`config.mk`:
```
export PLATFORM = asap7
export DESIGN_NAME = bus_req_queue
export DESIGN_NICKNAME = d
export VERILOG_FILES = /design/src/rtl/bus_req_queue.sv
export SDC_FILE = /design/constraint.sdc
export NUM_CORES = 1
export LEC_CHECK = 0
export BUFFER_PORTS_ARGS = -buffer_cell BUFx2_ASAP7_75t_R
export CAP_MARGIN = 30
export CELL_PAD_IN_SITES_DETAIL_PLACEMENT = 1
export CELL_PAD_IN_SITES_GLOBAL_PLACEMENT = 1
export CORE_MARGIN = 1.2
export CORE_UTILIZATION = 28
export CORNER = BC
export DETAILED_ROUTE_END_ITERATION = 16
export PLACE_DENSITY = 0.65
export SYNTH_ARGS = -nofsm -noshare
export SYNTH_HDL_FRONTEND = slang
export SYNTH_SLANG_ARGS = --single-unit
export TNS_END_PERCENT = 1
```
`constraint.sdc`:
```
# times in ps, capacitances in fF
create_clock -name clk -period 250 [get_ports clk]
set_input_delay 25 -clock clk [delete_from_list [all_inputs] [get_ports clk]]
set_output_delay 25 -clock clk [all_outputs]
set_load 5 [all_outputs]
```
`src/rtl/bus_req_queue.sv`:
```
// bus_req_queue: per-core outbound word FIFO feeding one side of the bus arbiter.
// Presents the head word with a request, pops on grant, and flags starvation
// after WAIT_LIMIT consecutive ungranted request cycles.
module bus_req_queue #(
  parameter int unsigned DATA_W     = 32,
  parameter int unsigned DEPTH      = 4,
  parameter int unsigned WAIT_LIMIT = 15
) (
  input  logic                     clk,
  input  logic                     rst,
  input  logic                     wr_en,
  input  logic [DATA_W-1:0]        wr_data,
  output logic                     full,
  output logic                     empty,
  output logic [$clog2(DEPTH):0]   count,
  output logic                     overflow,
  output logic                     bus_req,
  output logic [DATA_W-1:0]        bus_data,
  input  logic                     bus_grant,
  output logic                     starve
);

  localparam int unsigned PTR_W = $clog2(DEPTH);
  localparam int unsigned CNT_W = PTR_W + 1;
  localparam logic [7:0]  LIMIT = 8'(WAIT_LIMIT);

  typedef enum logic [1:0] {
    IDLE,
    REQ,
    STARVED
  } state_e;

  logic [DATA_W-1:0] mem_q [DEPTH];
  logic [PTR_W-1:0]  wr_ptr_q, wr_ptr_d;
  logic [PTR_W-1:0]  rd_ptr_q, rd_ptr_d;
  logic [CNT_W-1:0]  count_q, count_d;
  logic              overflow_q, overflow_d;
  logic [7:0]        wait_q, wait_inc;
  state_e            state_q;

  logic push, pop;

  // Status and arbiter-facing outputs, derived only from registered state.
  always_comb begin
    full     = (count_q == CNT_W'(DEPTH));
    empty    = (count_q == '0);
    count    = count_q;
    overflow = overflow_q;
    bus_req  = !empty;
    bus_data = empty ? '0 : mem_q[rd_ptr_q];
    starve   = (state_q == STARVED);
  end

  // Next-state for pointers, occupancy and the sticky overflow flag.
  always_comb begin
    push       = wr_en && !full;
    pop        = bus_req && bus_grant;
    wr_ptr_d   = push ? wr_ptr_q + PTR_W'(1) : wr_ptr_q;
    rd_ptr_d   = pop  ? rd_ptr_q + PTR_W'(1) : rd_ptr_q;
    count_d    = count_q + CNT_W'(push) - CNT_W'(pop);
    // A push while full is dropped even when a pop frees a slot this cycle.
    overflow_d = overflow_q || (wr_en && full);
    wait_inc   = (wait_q < LIMIT) ? wait_q + 8'd1 : wait_q;
  end

  // Pointer, occupancy and overflow registers.
  always_ff @(posedge clk) begin
    if (rst) begin
      wr_ptr_q   <= '0;
      rd_ptr_q   <= '0;
      count_q    <= '0;
      overflow_q <= 1'b0;
    end else begin
      wr_ptr_q   <= wr_ptr_d;
      rd_ptr_q   <= rd_ptr_d;
      count_q    <= count_d;
      overflow_q <= overflow_d;
    end
  end

  // Word storage; contents are meaningless outside the occupied window.
  always_ff @(posedge clk) begin
    if (!rst && push) begin
      mem_q[wr_ptr_q] <= wr_data;
    end
  end

  // Request FSM with saturating wait counter.
  always_ff @(posedge clk) begin
    if (rst) begin
      state_q <= IDLE;
      wait_q  <= '0;
    end else begin
      case (state_q)
        IDLE: begin
          wait_q <= '0;
          if (count_d != '0) begin
            state_q <= REQ;
          end
        end
        REQ, STARVED: begin
          if (pop) begin
            wait_q  <= '0;
            state_q <= (count_d != '0) ? REQ : IDLE;
          end else begin
            wait_q  <= wait_inc;
            state_q <= (wait_inc == LIMIT) ? STARVED : REQ;
          end
        end
        default: begin
          state_q <= IDLE;
          wait_q  <= '0;
        end
      endcase
    end
  end

endmodule

```
`asap7_excerpts/config.mk`:
```
# Excerpt of asap7/config.mk
# The design's config.mk overrides what is set with ?=.
export DONT_USE_CELLS          = *x1p*_ASAP7* *xp*_ASAP7*
export DONT_USE_CELLS          += SDF* ICG*
export IO_PLACER_H             ?= M4
export IO_PLACER_V             ?= M5
export PLACE_DENSITY ?= 0.60
export MIN_ROUTING_LAYER       ?= M2
export MIN_CLK_ROUTING_LAYER   ?= M4
export MAX_ROUTING_LAYER       ?= M7
```
`asap7_excerpts/tech.lef`:
```
# Excerpt of asap7/lef/asap7_tech_1x_201209.lef
LAYER M1
  TYPE ROUTING ;
  DIRECTION VERTICAL ;
  PITCH 0.036 ;
  WIDTH 0.018 ;
END M1
LAYER M2
  TYPE ROUTING ;
  DIRECTION HORIZONTAL ;
  WIDTH 0.018 ;
  PITCH 0.045 0.036 ;
END M2
LAYER M3
  TYPE ROUTING ;
  DIRECTION VERTICAL ;
  PITCH 0.036 ;
  WIDTH 0.018 ;
END M3
LAYER M4
  TYPE ROUTING ;
  DIRECTION HORIZONTAL ;
  PITCH 0.048 ;
  WIDTH 0.024 ;
END M4
LAYER M5
  TYPE ROUTING ;
  DIRECTION VERTICAL ;
  PITCH 0.048 ;
  WIDTH 0.024 ;
END M5
LAYER M6
  TYPE ROUTING ;
  DIRECTION HORIZONTAL ;
  PITCH 0.064 ;
  WIDTH 0.032 ;
END M6
LAYER M7
  TYPE ROUTING ;
  DIRECTION VERTICAL ;
  PITCH 0.064 ;
  WIDTH 0.032 ;
  TYPE ROUTING ;
  DIRECTION VERTICAL ;
END M7
# Excerpt of asap7/lef/asap7sc7p5t_28_R_1x_220121a.lef
SITE asap7sc7p5t
  CLASS CORE ;
  SIZE 0.054 BY 0.270 ;
END asap7sc7p5t
```
`asap7_excerpts/setRC.tcl`:
```
# Excerpt of asap7/setRC.tcl
# Resistance in kohm and capacitance in fF, per um of wire. Final timing uses extracted values instead.
set_layer_rc -layer M2 -resistance 4.62311E-02 -capacitance 1.84542E-01
set_layer_rc -layer M3 -resistance 3.63251E-02 -capacitance 1.53955E-01
set_layer_rc -layer M4 -resistance 2.03083E-02 -capacitance 1.89434E-01
set_layer_rc -layer M5 -resistance 1.93005E-02 -capacitance 1.71593E-01
set_layer_rc -layer M6 -resistance 1.18619E-02 -capacitance 1.76146E-01
set_layer_rc -layer M7 -resistance 1.25311E-02 -capacitance 1.47030E-01
set_wire_rc -signal -resistance 3.23151E-02 -capacitance 1.73323E-01
set_wire_rc -clock -resistance 5.13971E-02 -capacitance 1.44549E-01
```
`asap7_excerpts/cells.lib`:
```
/* Parts of the Liberty data used for synthesis and timing (excerpt, values as in the source).
   Cells: for some kinds of gate, the type with the most instances after synthesis (run 1). It also
   covers part of the worst setup path after synthesis (run 1). Delay tables are given for some arcs
   of that path, cut to the rows and columns near its slews and loads. Of an arc's conditions, only
   those that set its delay on the path are kept. Units and nominal conditions, the same in each
   file, are given once. Other cells, attributes and tables are omitted. */
/* asap7/lib/NLDM/asap7sc7p5t_INVBUF_RVT_FF_nldm_220122.lib.gz */
library (asap7sc7p5t_INVBUF_RVT_FF_nldm_211120) {
  delay_model : table_lookup;
  capacitive_load_unit (1,ff);
  leakage_power_unit : "1pW";
  time_unit : "1ps";
  voltage_unit : "1V";
  nom_temperature : 0;
  nom_voltage : 0.77;
  operating_conditions (PVT_0P77V_0C) {
    process : 1;
    temperature : 0;
    voltage : 0.77;
  }
  lu_table_template (delay_template_7x7_x1) {
    variable_1 : input_net_transition;
    variable_2 : total_output_net_capacitance;
  }
  cell (BUFx6f_ASAP7_75t_R) {
    area : 0.1458;
    pin (Y) {
      direction : output;
      function : "A";
      timing () {
        related_pin : "A";
        timing_sense : positive_unate;
        timing_type : combinational;
        cell_fall (delay_template_7x7_x1) {
          index_1 ("5, 10");
          index_2 ("5.76, 11.52");
          values ( \
            "13.293, 16.0337", \
            "14.9841, 17.745" \
          );
        }
      }
    }
    pin (A) {
      direction : input;
      capacitance : 1.33316;
    }
  }
  cell (INVx1_ASAP7_75t_R) {
    area : 0.04374;
    leakage_power () {
      value : 32.6162;
    }
    pin (Y) {
      direction : output;
      function : "!A";
    }
    pin (A) {
      direction : input;
      capacitance : 0.683716;
    }
  }
}
/* asap7/lib/NLDM/asap7sc7p5t_OA_RVT_FF_nldm_211120.lib.gz */
library (asap7sc7p5t_OA_RVT_FF_nldm_211120) {
  lu_table_template (delay_template_7x7_x1) {
    variable_1 : input_net_transition;
    variable_2 : total_output_net_capacitance;
  }
  cell (OA211x2_ASAP7_75t_R) {
    area : 0.11664;
    pin (Y) {
      direction : output;
      function : "(A1 * B * C) + (A2 * B * C)";
      timing () {
        related_pin : "A2";
        timing_sense : positive_unate;
        timing_type : combinational;
        cell_fall (delay_template_7x7_x1) {
          index_1 ("5, 10, 20");
          index_2 ("1.44, 2.88");
          values ( \
            "22.2619, 25.0591", \
            "23.5575, 26.3436", \
            "26.6167, 29.4031" \
          );
        }
      }
    }
    pin (A1) {
      direction : input;
      capacitance : 0.541166;
    }
    pin (A2) {
      direction : input;
      capacitance : 0.570419;
    }
    pin (B) {
      direction : input;
      capacitance : 0.437017;
    }
    pin (C) {
      direction : input;
      capacitance : 0.447261;
    }
  }
  cell (OA21x2_ASAP7_75t_R) {
    area : 0.10206;
    leakage_power () {
      value : 118.393;
    }
    pin (Y) {
      direction : output;
      function : "(A1 * B) + (A2 * B)";
    }
    pin (A1) {
      direction : input;
      capacitance : 0.618357;
    }
    pin (A2) {
      direction : input;
      capacitance : 0.64849;
    }
    pin (B) {
      direction : input;
      capacitance : 0.636321;
    }
  }
}
/* asap7/lib/NLDM/asap7sc7p5t_SIMPLE_RVT_FF_nldm_211120.lib.gz */
library (asap7sc7p5t_SIMPLE_RVT_FF_nldm_250407) {
  lu_table_template (delay_template_7x7) {
    variable_1 : input_net_transition;
    variable_2 : total_output_net_capacitance;
  }
  cell (FAx1_ASAP7_75t_R) {
    area : 0.20412;
    pin (CON) {
      direction : output;
      function : "(!A * !B) + (!A * !CI) + (!B * !CI)";
      timing () {
        related_pin : "B";
        timing_sense : negative_unate;
        timing_type : combinational;
        when : "(!A * CI)";
        cell_rise (delay_template_7x7) {
          index_1 ("10, 20");
          index_2 ("0.72, 1.44");
          values ( \
            "16.3148, 20.2073", \
            "19.2649, 23.1567" \
          );
        }
      }
    }
    pin (SN) {
      direction : output;
      function : "(A * B * !CI) + (A * !B * CI) + (!A * B * CI) + (!A * !B * !CI)";
    }
    pin (A) {
      direction : input;
      capacitance : 2.04328;
    }
    pin (B) {
      direction : input;
      capacitance : 2.24198;
    }
    pin (CI) {
      direction : input;
      capacitance : 1.65129;
    }
  }
  cell (NAND2x2_ASAP7_75t_R) {
    area : 0.1458;
    pin (Y) {
      direction : output;
      function : "(!A) + (!B)";
      timing () {
        related_pin : "B";
        timing_sense : negative_unate;
        timing_type : combinational;
        cell_fall (delay_template_7x7) {
          index_1 ("40, 80");
          index_2 ("2.88, 5.76");
          values ( \
            "12.4305, 17.5801", \
            "14.888, 21.7986" \
          );
        }
      }
    }
    pin (A) {
      direction : input;
      capacitance : 2.09909;
    }
    pin (B) {
      direction : input;
      capacitance : 2.22176;
    }
  }
  cell (OR3x1_ASAP7_75t_R) {
    area : 0.08748;
    pin (Y) {
      direction : output;
      function : "(A) + (B) + (C)";
      timing () {
        related_pin : "C";
        timing_sense : positive_unate;
        timing_type : combinational;
        cell_fall (delay_template_7x7) {
          index_1 ("5, 10");
          index_2 ("0.72, 1.44, 2.88");
          values ( \
            "19.7481, 22.3152, 26.5745", \
            "20.6325, 23.1986, 27.4568" \
          );
        }
      }
    }
    pin (A) {
      direction : input;
      capacitance : 0.653695;
    }
    pin (B) {
      direction : input;
      capacitance : 0.613187;
    }
    pin (C) {
      direction : input;
      capacitance : 0.646268;
    }
  }
  cell (XNOR2x2_ASAP7_75t_R) {
    area : 0.16038;
    pin (Y) {
      direction : output;
      function : "(A * B) + (!A * !B)";
      timing () {
        related_pin : "B";
        timing_sense : non_unate;
        timing_type : combinational;
        cell_rise (delay_template_7x7) {
          index_1 ("20, 40");
          index_2 ("1.44, 2.88");
          values ( \
            "24.3823, 26.647", \
            "27.984, 30.251" \
          );
        }
      }
    }
    pin (A) {
      direction : input;
      capacitance : 1.08224;
    }
    pin (B) {
      direction : input;
      capacitance : 1.01434;
    }
  }
}
/* asap7/lib/NLDM/asap7sc7p5t_SEQ_RVT_FF_nldm_220123.lib */
library (asap7sc7p5t_SEQ_RVT_FF_nldm_220123) {
  lu_table_template (delay_template_7x7) {
    variable_1 : input_net_transition;
    variable_2 : total_output_net_capacitance;
  }
  cell (DFFHQNx1_ASAP7_75t_R) {
    area : 0.2916;
    leakage_power () {
      value : 150.698;
    }
    pin (QN) {
      direction : output;
      function : "IQN";
      timing () {
        related_pin : "CLK";
        timing_sense : non_unate;
        timing_type : rising_edge;
        cell_rise (delay_template_7x7) {
          index_1 ("5, 10");
          index_2 ("5.76, 11.52");
          values ( \
            "51.6495, 67.6078", \
            "53.2093, 69.1807" \
          );
        }
      }
    }
    pin (CLK) {
      direction : input;
      capacitance : 0.52201;
    }
    pin (D) {
      direction : input;
      capacitance : 0.62135;
    }
    ff (IQN,IQNN) {
      clocked_on : "CLK";
      next_state : "!D";
    }
  }
}
```
# ---- After elaboration in Yosys (flattened, before gate mapping)
# Memories as Yosys holds them, arrays and structs flattened. A register that Yosys moved wholly into a read port is not among the register bits.
# Cells that the tools add are included.
dict set report word_totals {
  out_inout_bits 40
  elab_cells 43
  reg_bits 18
  ramBits 128
  mem_count 1
  input_bits 36
}
dict set report op_classes {
  n_eq_ne 5
  n_reduce_logical 13
  add_sub_neg 5
  n_mux 11
  n_bitwise 1
  n_lt_le_gt_ge 1
}
# memory words word_bits rd rd_clocked_by_memory_dff wr line
set mem_list {}
lappend mem_list {mem_q 4 32 1 1 1 33} ;# logic [DATA_W-1:0] mem_q [DEPTH];
# op n
set ops {}
lappend ops {{32-bit 2-to-1 mux} 1}
lappend ops {{2-bit 2-to-1 mux} 5}
lappend ops {{8-bit by 1-bit adder with 8-bit output (second input constant)} 1}
lappend ops {{8-bit by 4-bit equality test with 1-bit output (second input constant)} 1}
lappend ops {{8-bit by 4-bit less-than comparator with 1-bit output (second input constant)} 1}
lappend ops {{8-bit 2-to-1 mux} 1}
lappend ops {{2-bit by 1-bit adder with 2-bit output (second input constant)} 2}
lappend ops {{1-bit logical AND} 4}
lappend ops {{2-bit case mux with 2 select lines} 1}
lappend ops {{3-bit by 1-bit adder with 3-bit output} 1}
lappend ops {{3-bit equality test (second input constant)} 1}
lappend ops {{1-bit logical NOT} 3}
lappend ops {{3-bit logical NOT} 1}
lappend ops {{1-bit 2-to-1 mux} 3}
lappend ops {{3-bit nonzero test} 1}
lappend ops {{3-bit OR reduction} 1}
lappend ops {{3-bit by 1-bit subtractor with 3-bit output} 1}
lappend ops {{2-bit by 1-bit equality test with 1-bit output (second input constant)} 1}
lappend ops {{2-bit equality test (second input constant)} 1}
lappend ops {{2-bit logical NOT} 1}
lappend ops {{2-bit != test (second input constant)} 1}
lappend ops {{2-bit OR reduction} 1}
lappend ops {{1-bit logical OR} 1}
lappend ops {{1-bit NOT} 1}

# ---- Logic depth before layout (Yosys ltp)
# Gate-level depths: netlist (run 1).
dict set report depth {
  depth_word 9
  mapped_depth 11
  depth_no_buf 8
}

# ---- Worst setup path before layout (run 1)
# No wires, ideal clock.
dict set report synth_path {
  path_kind {reg-to-reg}
  startpoint {register count_q[1] (netlist: count[1])}
  endpoint {register state_q[0]}
  t_arrival_ps 260.5
  path_stages_with_launch 11
  setup_slack_ps -20.6
  n_path_buf 2
  period_less_slack_ps 270.6
  path_cell_list {DFFHQNx1 -> NAND2x2 -> OA21x2 -> BUFx6f -> BUFx3 -> OR2x2 -> FAx1 -> XNOR2x2 -> XNOR2x2 -> OR3x1 -> OA211x2}
}
dict set report synth_via {
  elab_chain_cells 9
  word_cells_on_any_way 13
  classes_between {2 x add/sub; 2 x eq/ne; 3 x mux; 6 x reduce/logical}
}
# item line
set synth_rtl {}
lappend synth_rtl {{start, declared} 36} ;# logic [CNT_W-1:0] count_q, count_d;
lappend synth_rtl {{start signal, assigned} 76} ;# count_q <= count_d;
lappend synth_rtl {{3-bit equality test} 45} ;# full = (count_q == CNT_W'(DEPTH));
lappend synth_rtl {{1-bit logical NOT} 56} ;# push = wr_en && !full;
lappend synth_rtl {{1-bit logical AND} 56}
lappend synth_rtl {{3-bit by 1-bit adder with 3-bit output} 60} ;# count_d = count_q + CNT_W'(push) - CNT_W'(pop);
lappend synth_rtl {{3-bit by 1-bit subtractor with 3-bit output} 60}
lappend synth_rtl {{3-bit nonzero test} {97, 104}}
lappend synth_rtl {{1-bit 2-to-1 mux} 104} ;# state_q <= (count_d != '0) ? REQ : IDLE;
lappend synth_rtl {{2-bit 2-to-1 mux} 102} ;# if (pop) begin
lappend synth_rtl {{2-bit case mux with 2 select lines} 94} ;# case (state_q)
lappend synth_rtl {{end signal, assigned} 104}
lappend synth_rtl {{end signal, assigned} 107} ;# state_q <= (wait_inc == LIMIT) ? STARVED : REQ;
lappend synth_rtl {{end, declared} 39} ;# state_e state_q;
# Several ways; a longest one is shown, not always the timed one.
# A chain may end at the register's enable or synchronous reset.

# ---- The excerpt's cells in the synthesized netlist (run 1)
# cell n area_um2
set synth_cell_usage {}
lappend synth_cell_usage {DFFHQNx1 144 41.990}
lappend synth_cell_usage {INVx1 78 3.412}
lappend synth_cell_usage {OA21x2 69 7.042}
lappend synth_cell_usage {OA211x2 67 7.815}
lappend synth_cell_usage {OR3x1 38 3.324}
lappend synth_cell_usage {BUFx6f 6 0.875}
lappend synth_cell_usage {XNOR2x2 2 0.321}
lappend synth_cell_usage {FAx1 1 0.204}
lappend synth_cell_usage {NAND2x2 1 0.146}
lappend synth_cell_usage {{other types (21)} 364 35.065}
lappend synth_cell_usage {{all cells} 770 100.194}

# ---- Slew, load and delay along the worst setup path after synthesis (run 1)
# No wires, ideal clock.
dict set report synth_path_start {
  path_kind {reg-to-reg}
  launch_clock_arrival_ps 0.0
}
# cell pins edges input_transition_ps output_load_fF arc_delay_ps
set synth_path_arcs {}
lappend synth_path_arcs {DFFHQNx1 {CLK to QN} {rise to rise} 0.0 7.80 55.7}
lappend synth_path_arcs {NAND2x2 {B to Y} {rise to fall} 53.4 3.40 14.3}
lappend synth_path_arcs {OA21x2 {A2 to Y} {fall to fall} 19.6 1.33 21.0}
lappend synth_path_arcs {BUFx6f {A to Y} {fall to fall} 8.0 6.34 14.6}
lappend synth_path_arcs {BUFx3 {A to Y} {fall to fall} 8.8 11.73 22.7}
lappend synth_path_arcs {OR2x2 {A to Y} {fall to fall} 22.3 2.24 21.8}
lappend synth_path_arcs {FAx1 {B to CON} {fall to rise} 10.5 1.01 18.0}
lappend synth_path_arcs {XNOR2x2 {B to Y} {rise to rise} 33.5 1.01 26.1}
lappend synth_path_arcs {XNOR2x2 {B to Y} {rise to fall} 8.5 1.22 25.0}
lappend synth_path_arcs {OR3x1 {C to Y} {fall to fall} 8.1 0.57 19.8}
lappend synth_path_arcs {OA211x2 {A2 to Y} {fall to fall} 8.2 0.62 21.5}
dict set report synth_path_end {
  t_arrival_ps 260.5
  required_time_ps 239.9
  setup_slack_ps -20.6
}

==> summary.md, run 1 <==
| Metric | Value |
|---|---|
| Status | complete, no violations |
| Cell Pwr Density | 44100 mW/mm^2 |
| Root buf cell | BUFx4 |
| Cell area after synthesis | 100 um^2 |
| Ratio of cells with drive above 1 in the final layout | 43.3% |
| Initial DRC Count | 110 |
| Clock period minus worst slack | 249 ps |
| Crit path DAT | 224 ps |
| Startpoint Class | register |
| CP Capture Type | primary output |
| Adder-cell share of the synthesized area | 0.204% |
| WL M2 | 1050 um |
| Htree depth | 4 |
| I/O pin cnt | 76 |
| Clock Tree Buf Depth | 2 |
| FF-to-FF Start | count[0]$_SDFF_PP0_ |
| CP required | 225 ps |
| Die width | 21.3 um |
| Final setup TNS | 0 ps |
| Max_cap viols | 0 |
| CTS Buf Count | 17 |
| RSZ-0062 raised after global routing | yes |
| Slew @ Worst Pin | 143 ps |
| M4 routed WL | 143 um |
| Area of the multi-input gates | 48.2 um^2 |
| Setup CP Type | reg -> out |
| Final max-slew violation count | 0 |
| Xor/xnor share of the synthesized area | 0.815% |
| Worst hold stages | 4 |
| GRT overflow | 0 |
| Ys Warns | 1 |
| Register bit count reported by yosys | 144 |
| Worst hold margin | 2.87 ps |
| Die Y | 21.3 um |
| # fillers | 1997 |
| Hold Path Origin | wr_data[22] |
| Wire length on M3 | 1110 um |
| Total die area | 454 um^2 |
| Mapped Nets | 807 |
| Global placement routability congestion | 0.505 |
| Detail Placement HPWL | 1410 um |
| Initial core utilization | 28.5% |
| Total GRT Usage | 6.36% |
| Syn_area_per_cell | 0.130 um^2 |
| Port buffer count | 75 |
| Vias per cell | 6.81 |
| Max Freq | 4020 MHz |
| Worst-path cell chain | BUFx6f > BUFx4f > NAND2x1 > OA211x2 > OA21x2 > BUFx2 |
| Ant diodes | 0 |
| Simple-gate share of the synthesized area | 14.9% |
| CTS tree | done |
| Slowest stage delay, CP | 47 ps |
| Crit-path max FO | 11 |
| Final wirelength | 2360 um |
| Largest family of logic cells by synthesized area | compound AO/OA/AOI/OAI gates |
| Largest net degree at the start of global routing | 49 |
| Final setup fails | 0 |
| Leakage Power | 73.4 nW |
| Synth unique cells | 30 |
| Clock Latency Late Sink | 62 ps |
| Final Skew | 3.55 ps |
| First-pass GRT wire length | 3610 um |
| Slowest CP cell | DFFHQNx3 |
| Number of global-route vias before repair | 6710 |
| Final worst-path cycle share | 99.4% |
| Worst Hold Class | in -> reg |
| Clk sinks | 144 |
| Site Rows | 69 |
| Post-synthesis compound-gate area fraction | 32.1% |
| Reg clk slew, reported paths | 12 ps |
| Core area | 351 um^2 |
| Final ANT Viol Nets | 0 |
| Final Hold Vio Count | 0 |
| First drt pass iteration count | 2 |
| Synth Instances | 770 |
| Slew headroom | 55.3% |
| Top FF cell, synth | DFFHQNx1 |
| Layout area overhead | 19.2% |
| WL/cell | 2.27 um |
| Maximum VDD drop | 8470 uV |
| Async set-reset flop share out of synthesis | 0% |
| Register area | 42.0 um^2 |
| DR vias | 7072 |
| Worst Reg-to-Reg Cells | 8 |
| Layout Nets | 926 |
| Seq/Total Area, Yosys | 41.9% |
| DRC viols | 0 |
## final timing paths
check / endpoint / slack [ps]
setup / recovery: bus_data[27] / 1
hold / removal: mem_q[3][22]$_DFFE_PP_ / 3
setup reg to reg: state_q[0]$_SDFFE_PP0P_ / 16
hold reg to reg: register / 43
## what timing repair did
action | in CTS | in global routing
gates resized for setup | 25 | 55
hold endpoints to repair | 134 | 1
setup buffers | 4 | 0
setup endpoints to repair | 34 | 32
hold buffers | 68 | 1
pin swaps | 1 | 8
gates cloned | 0 | 0
## report_power, final
part	switching (mW)	leakage (nW)	total, mW	internal, mW
logic	1.05	45.4	2.28	1.24
clock network	0.358	5.97	1.04	0.684
registers	0.308	22.0	1.94	1.63
## layout make-up
class                   instances  area share (%)
multi-input cells             478            40.4
repair buffers                169            12.8
clock inverters                 3           0.208
inverters                      79            2.92
flip-flops and latches        144            35.2
well taps                     138            3.37
clock buffers                  28            5.05
## stage by stage
step | util, % | instances | total power, mW | cell area, um^2 | setup WS (ps)
2_1_floorplan | - | 770 | 3.78 | 100 | 0.534
3_3_place_gp | 30.0 | 935 | 4.07 | 105 | 15.5
3_5_place_dp | 30.0 | 935 | 4.09 | 105 | 13.8
4_1_cts | 33.6 | 1038 | 5.19 | 118 | -1.57
5_1_grt | 34.0 | 1039 | 5.45 | 119 | -7.77
6_report | 34.0 | 1039 | 5.26 | 119 | 1.43
## cells in the final DEF, fill, tap and decap left out, types with 3 or more instances in the layout
| cell | instances |
|---|---|
| OAI21x1 | 5 |
| NOR2x1 | 36 |
| AOI21x1 | 64 |
| BUFx2 | 121 |
| OA211x2 | 67 |
| BUFx6f | 24 |
| OR3x1 | 38 |
| INVx1 | 77 |
| NAND2x1 | 68 |
| BUFx3 | 17 |
| AO21x2 | 30 |
| BUFx12f | 4 |
| AND3x1 | 6 |
| OA21x2 | 69 |
| BUFx24 | 3 |
| BUFx10 | 17 |
| BUFx4f | 6 |
| DFFHQNx1 | 141 |
| BUFx12 | 4 |
| AO21x1 | 68 |
| AND2x2 | 11 |
## sequential cells by signal, summed over array words and instances, names as in the netlist, named ones only
name and cells:
wait_q 4, count 3, wr_ptr_q 2, mem_q 128, overflow 1, rd_ptr_q 2, state_q 2
## synth_stat cells (11+ instances only)
cell      instances  area (um^2)
AND2x2           11        0.962
BUFx3            22         1.92
NOR2x1           36         3.15
BUFx2            37         2.70
OA211x2          67         7.81
OA21x2           69         7.04
DFFHQNx1        144         42.0
INVx1            78         3.41
NAND2x1          69         6.04
OR3x1            38         3.32
AOI21x1          64         7.46
AO21x2           30         3.06
AO21x1           68         5.95
## per-layer routing
metal	track usage (%)	share of wire, %
M5	1.53	2.3
M2	14.9	45
M6	0	0
M3	12.5	47
M4	2.13	6.1
M7	0	0
## cells by family (layout without fill, tap and decap cells)
kind of cell    Yosys count  in the layout
fa+ha+maj                 1              1
xor+xnor                  5              5
buf+inv                 148            279
compound gates          305            305
simple gates            167            167
flops                   144            144
## worst max-delay path: cells and delay by family, from the launching register on
family	cells	cell delay [ps]
buffers and inverters	3	59
flip-flops	1	47
AO/OA/AOI/OAI	2	42
AND/OR/NAND/NOR	1	7
Power figures use the tool's default switching activity.
==> run 2, diff against run 1 <==
Settings changed: ABC_AREA from default to 1, CORE_UTILIZATION 28 to 41, PLACE_DENSITY 0.65 to 0.85.
==> summary.md, run 2 <==
| Metric | Value |
|---|---|
| First drt pass iteration count | 3 (+1) |
| Synth area leaders | DFFHQNx1 (44%), OAI21x1 (12%), AO21x1 (12%), NAND2x1 (9.4%), OA21x2 (7.3%) |
| Ratio of cells with drive above 1 in the final layout | 32.5% (-11 points) |
| Number of global-route vias before repair | 6707 (-0.045%) |
| Port buffer count | 75 (unchanged) |
| Detail Placement HPWL | 1210 um (-14%) |
| Site Rows | 56 (-19%) |
| Clock Latency Late Sink | 65 ps (+3 ps) |
| Die width | 17.7 um (-17%) |
| Htree depth | 4 (unchanged) |
| Slowest CP cell | DFFHQNx1 |
| Register bit count reported by yosys | 144 (unchanged) |
| GRT overflow | 0 (unchanged) |
| Failing checks | negative hold slack |
| Core area | 231 um^2 (-34%) |
| Total die area | 314 um^2 (-31%) |
| Post-synthesis compound-gate area fraction | 35.9% (+3.8 points) |
| Max Used Layer | M5 |
| Reg2reg setup slack | 12 ps (-5 ps) |
| Most common cell after layout, fill and taps aside | DFFHQNx1 |
| CTS tree | done |
| Die Y | 17.7 um (-17%) |
| Cell area after synthesis | 96.3 um^2 (-3.9%) |
| Hold EP | mem_q[3][6]$_DFFE_PP_ |
| Setup CP Type | reg -> out |
| Worst Reg-to-Reg Cells | 8 (unchanged) |
| Wire length on M3 | 982 um (-11%) |
| Top delay family on crit path | buffers and inverters |
| Initial core utilization | 41.7% (+13 points) |
| Layout area overhead | 22.2% |
| Final worst-path cycle share | 98.3% (-1.2 points) |
| Highest-count cells in the layout ignoring fill and taps | DFFHQNx1 (144), AO21x1 (130), BUFx2 (116), OAI21x1 (101), NAND2x1 (100) |
| Synth unique cells | 20 (-33%) |
| Total GRT Usage | 7.75% (+1.4 points) |
| Crit path buf inv count | 4 (+1) |
| CP required | 225 ps (about the same) |
| Worst flop-to-flop path endpoint | mem_q[2][17]$_DFFE_PP_ |
| Worst Hold Class | in -> reg |
| Reg clk slew, reported paths | 14 ps (+2 ps) |
| Cell Pwr Density | 41300 mW/mm^2 (-6.3%) |
| Worst hold margin | -1.52 ps (-4.39 ps) |
| DRC viols | 0 (unchanged) |
| Final Hold Vio Count | 2 (+2) |
| Slew @ Worst Pin | 116 ps (-27.4 ps) |
| Largest net degree at the start of global routing | 65 (+33%) |
| I/O pin cnt | 76 (unchanged) |
| Leakage Power | 71.2 nW (-3.0%) |
| Async set-reset flop share out of synthesis | 0% (unchanged) |
| Mapped Nets | 787 (-2.5%) |
| WL/cell | 1.96 um (-13%) |
| Leading area contributor after synthesis | DFFHQNx1 |
| Power, Total | 4.86 mW (-7.6%) |
| Most frequent cell after synthesis | DFFHQNx1 |
| WL M2 | 855 um (-19%) |
| Final setup fails | 0 (unchanged) |
| Ys Warns | 1 (unchanged) |
| Dpl ws | 14.2 ps (+0.381 ps) |
| Initial DRC Count | 94 (-15%) |
| Largest family of logic cells by synthesized area | compound AO/OA/AOI/OAI gates |
| Crit path DAT | 221 ps (-3 ps) |
| Max Freq | 4070 MHz (+1.2%) |
| Max_cap viols | 0 (unchanged) |
| Most flops, register | mem_q |
| Smallest setup slack after layout | 4.35 ps (+2.92 ps) |
| FF-to-FF Start | count[1]$_SDFF_PP0_ |
| Synth top area share | 43.6% (+1.7 points) |
| CTS Buf Count | 17 (unchanged) |
| Most frequent cells after synthesis | DFFHQNx1 (144), AO21x1 (130), NAND2x1 (103) |
| Global placement routability congestion | 0.514 (+1.8%) |
| Final max-slew violation count | 0 (unchanged) |
| Vias per cell | 6.75 (-0.76%) |
| Top FF cell, synth | DFFHQNx1 |
| Layout Nets | 935 (+0.97%) |
| Cells after DPL | 907 (-3.0%) |
| Simple-gate share of the synthesized area | 11.8% (-3.2 points) |
| Slew headroom | 63.8% (+8.6 points) |
| Adder-cell share of the synthesized area | 0.212% (+0.0082 points) |
| CP Capture Type | primary output |
| Clk sinks | 144 (unchanged) |
| RSZ-0062 raised after global routing | yes |
| Slowest stage delay, CP | 42 ps (-5 ps) |
| Final Skew | 5.62 ps (+2.07 ps) |
| Clock period minus worst slack | 246 ps (-2.92 ps) |
| Worst hold stages | 5 (+1) |
| DR vias | 6910 (-2.3%) |
| Synth Instances | 750 (-2.6%) |
| Final ANT Viol Nets | 0 (unchanged) |
| Status | complete, but fails checks |
| Final non-filler cell total | 1023 (-1.5%) |
| Final wirelength | 2010 um (-15%) |
| Max reg flops | 128 (unchanged) |
| Maximum VDD drop | 9890 uV (+17%) |
| Worst-path cell chain | BUFx3 > INVx6 > BUFx6f > AO21x1 > AO21x1 > AOI21x1 > BUFx3 |
| Ant diodes | 0 (unchanged) |
| Hold Path Origin | wr_data[6] |
| Startpoint Class | register |
| Xor/xnor share of the synthesized area | 0.666% (-0.15 points) |
| Crit-path max FO | 7 (-4) |
| Seq/Total Area, Yosys | 43.6% (+1.7 points) |
| # fillers | 1567 (-22%) |
| M4 routed WL | 128 um (-10%) |
| First-pass GRT wire length | 3230 um (-10%) |
| Syn_area_per_cell | 0.128 um^2 (-1.3%) |
| Clock Tree Buf Depth | 2 (unchanged) |
| Root buf cell | BUFx4 |
-- run 2: cell types whose count changed after synthesis, moves of 17 or more --
cell | previous run | this run
AO21x1 | 68 | 130
AO21x2 | 30 | 0
AOI21x1 | 64 | 35
BUFx3 | 22 | 5
NAND2x1 | 69 | 103
NOR2x1 | 36 | 14
OA211x2 | 67 | 0
OAI21x1 | 5 | 101
OR3x1 | 38 | 1
-- run 2: area by class of cell --
type / instances / area, um^2 / share of cell area (%)
timing repair buffer: 181 / 15.5 / 13.2
clock buffer: 19 / 4.24 / 3.60
sequential: 144 / 42.0 / 35.7
multi-input combinational: 470 / 47.0 / 39.9
inverter: 84 / 3.75 / 3.18
tap: 112 / 3.27 / 2.77
clock inverter: 13 / 2.01 / 1.71
-- run 2: report_power, final --
group | internal (mW) | switching (mW)
sequential | 1.57 | 0.264
clock | 0.527 | 0.419
combinational | 1.01 | 1.08
-- run 2: worst max-delay path by stage --
stage,end,cells past startpoint
2_1_floorplan,state_q[0]$_SDFFE_PP0P_,7
3_3_place_gp,mem_q[2][17]$_DFFE_PP_,8
3_5_place_dp,mem_q[2][17]$_DFFE_PP_,8
4_1_cts,bus_data[19],5
5_1_grt,bus_data[24],7
6_report,bus_data[24],7
-- run 2: worst register-to-register path, delay by kind of cell (launching register included) --
family | cells | stage delay [ps]
and+or+nand+nor | 5 | 121
DFF | 1 | 46
AOI/OAI and AO/OA | 2 | 36
buffers and inverters | 1 | 28
-- run 2: layer usage --
metal  GRT usage [%]  up-vias
M6                 0        0
M3              15.7      242
M5              1.80        0
M1                 -     2764
M2              17.7     3855
M7                 0        -
M4              2.48       49
-- run 2: cells by family after synthesis --
logic type,count (synthesis)
compound gates,337
flops,144
buf+inv,136
simple gates,128
xor+xnor,4
fa+ha+maj,1
-- run 2: through the flow --
step | hold WS [ps] | area (um^2) | setup TNS [ps] | utilization [%]
detailed placement | 35.0 | 104 | 0 | 44.9
global route | 0.135 | 118 | -40.3 | 51.0
floorplan | 26.3 | 96.3 | 0 | -
CTS | 0.667 | 116 | -0.539 | 50.0
global placement | 34.7 | 104 | 0 | 44.9
finish | -1.52 | 118 | 0 | 51.0
-- run 2: what timing repair did --
| item | in CTS | in global routing |
|---|---|---|
| pin swaps | 0 | 18 |
| resized for setup | 14 | 48 |
| setup endpoints to repair | 32 | 32 |
| setup buffers | 4 | 6 |
| cloned | 0 | 3 |
| endpoints found under the hold margin | 134 | 3 |
| hold buffers | 68 | 3 |
==> run 3, diff against run 2 <==
Settings changed: MAX_ROUTING_LAYER from default to M5, PLACE_DENSITY 0.85 to 0.82.
Clock period 250 ps to 259 ps, I/O delays scaled along.
==> summary.md, run 3 (same netlist as run 2, synthesis figures left out) <==
| Metric | Value |
|---|---|
| Status | complete, no violations |
| Vias per cell | 6.72 (-0.46%) |
| Ant diodes | 0 (unchanged) |
| Max reg flops | 128 (unchanged) |
| Port buffer count | 75 (unchanged) |
| Setup CP Type | reg -> out |
| Final ANT Viol Nets | 0 (unchanged) |
| Die width | 17.7 um (unchanged) |
| Clock period minus worst slack | 253 ps |
| I/O pin cnt | 76 (unchanged) |
| Max_cap viols | 0 (unchanged) |
| Layout area overhead | 20.8% |
| CP required | 233 ps (+8 ps) |
| Startpoint Class | register |
| Clk sinks | 144 (unchanged) |
| Cell Pwr Density | 40600 mW/mm^2 (-1.8%) |
| Final setup fails | 0 (unchanged) |
| Maximum VDD drop | 8990 uV (-9.2%) |
| Layout Nets | 918 (-1.8%) |
| Total die area | 314 um^2 (unchanged) |
| Total GRT Usage | 10.2% (+2.4 points) |
| Core area | 231 um^2 (unchanged) |
| Largest net degree at the start of global routing | 65 (unchanged) |
| Final setup TNS | 0 ps (unchanged) |
| CTS tree | done |
| Leakage Power | 69.8 nW (-2.0%) |
| Worst Hold Class | in -> reg |
| Register area | 42.0 um^2 (about the same) |
| Setup bufs post-CTS | 0 (-4) |
| CP Capture Type | primary output |
| CTS Buf Count | 17 (unchanged) |
| DRC viols | 0 (unchanged) |
| Site Rows | 56 (unchanged) |
| Final Hold Vio Count | 0 (-2) |
| Crit path DAT | 227 ps (+6 ps) |
| Clock Tree Buf Depth | 2 (unchanged) |
| Highest-count cells in the layout ignoring fill and taps | DFFHQNx1 (143), BUFx2 (143), AO21x1 (130), OAI21x1 (101), NAND2x1 (100) |
| Htree depth | 4 (unchanged) |
| DR vias | 6764 (-2.1%) |
| Clock Latency Late Sink | 63 ps (-2 ps) |
| Detail Placement HPWL | 1260 um (+3.8%) |
| Initial core utilization | 41.7% (unchanged) |
| Global placement routability congestion | 0.526 (+2.3%) |
| Crit-path max FO | 28 (+21) |
| Root buf cell | BUFx4 |
| Area of the multi-input gates | 47.0 um^2 (unchanged) |
| GRT overflow | 0 (unchanged) |
| Final wirelength | 1980 um (-1.5%) |
| Placed cell area | 104 um^2 (about the same) |
| Final worst-path cycle share | 97.6% |
| Dpl ws | 18.3 ps (+4.06 ps) |
| Final max-slew violation count | 0 (unchanged) |
| Final Skew | 4.86 ps (-0.761 ps) |
| Slew headroom | 68.8% (+5.0 points) |
| Reg clk slew, reported paths | 14 ps (about the same) |
| RSZ-0062 raised after global routing | no |
| First-pass GRT wire length | 3230 um (about the same) |
| Smallest setup slack after layout | 6.22 ps (+1.88 ps) |
| Ratio of cells with drive above 1 in the final layout | 31.4% (-1.1 points) |
| # fillers | 1517 (-3.2%) |
| Worst hold margin | 3.14 ps (+4.67 ps) |
| Fin area | 116 um^2 (-1.1%) |
| Most flops, register | mem_q |
| Max Freq | 3960 MHz |
| Worst hold stages | 5 (unchanged) |
| Worst Reg-to-Reg Cells | 8 (unchanged) |
| Die Y | 17.7 um (unchanged) |
| First drt pass iteration count | 3 (unchanged) |
| Number of global-route vias before repair | 6636 (-1.1%) |
| Initial DRC Count | 84 (-11%) |
| Slew @ Worst Pin | 99.8 ps (-15.9 ps) |
| WL/cell | 1.97 um (+0.17%) |
[run 3: what timing repair did]
action                                  4_1_cts  5_1_grt
endpoints found under the setup margin        3       32
gates resized for setup                       3        9
hold endpoints to repair                    137        0
hold buffers                                 68        0
gates cloned                                  0        0
[run 3: worst paths after layout]
kind	startpoint	endpoint	slack [ps]
worst max-delay path	register	bus_data[14]	6
worst min-delay path	wr_data[7]	mem_q[3][7]$_DFFE_PP_	3
worst max register to register	count[0]$_SDFF_PP0_	mem_q[2][24]$_DFFE_PP_	21
worst min register to register	mem_q[2][27]$_DFFE_PP_	mem_q[2][27]$_DFFE_PP_	35
[run 3: final cells by class]
cell class	instances	share of cell area, %
clock buffer	23	4.97
clock inverter	9	1.43
inverter	84	3.18
multi-input combinational	470	40.4
sequential	144	36.1
tap	112	2.81
timing repair buffer	164	11.2
[run 3: routing by layer]
metal / GRT usage [%] / wire (um) / vias up
M7: - / 0 / -
M6: - / 0 / 0
M5: 1.94 / 46 / 0
M4: 2.17 / 128 / 51
M3: 15.8 / 977 / 233
M2: 18.1 / 827 / 3750
M1: - / - / 2730
[run 3: through the flow]
step | std cells | power, mW | utilization [%]
after detailed placement | 906 | 3.66 | 44.9
final | 1006 | 4.72 | 50.4
after global routing | 1006 | 4.87 | 50.4
after global placement | 906 | 3.63 | 44.9
after CTS | 1006 | 4.74 | 50.3
after floorplan | 750 | 3.31 | -
[run 3: power by group]
part           internal, mW  switching [mW]  leakage [nW]  total, mW
combinational         0.860            1.01          41.4       1.87
sequential             1.51           0.262          21.7       1.78
clock                 0.677           0.396          6.59       1.07
[run 3: critical path, cell delays in order (launching register included)]
cell	delay (ps)
DFFHQNx1	44
INVx2	10
BUFx4f	22
AO21x1	25
AO21x1	17
AOI21x1	11
BUFx2	23
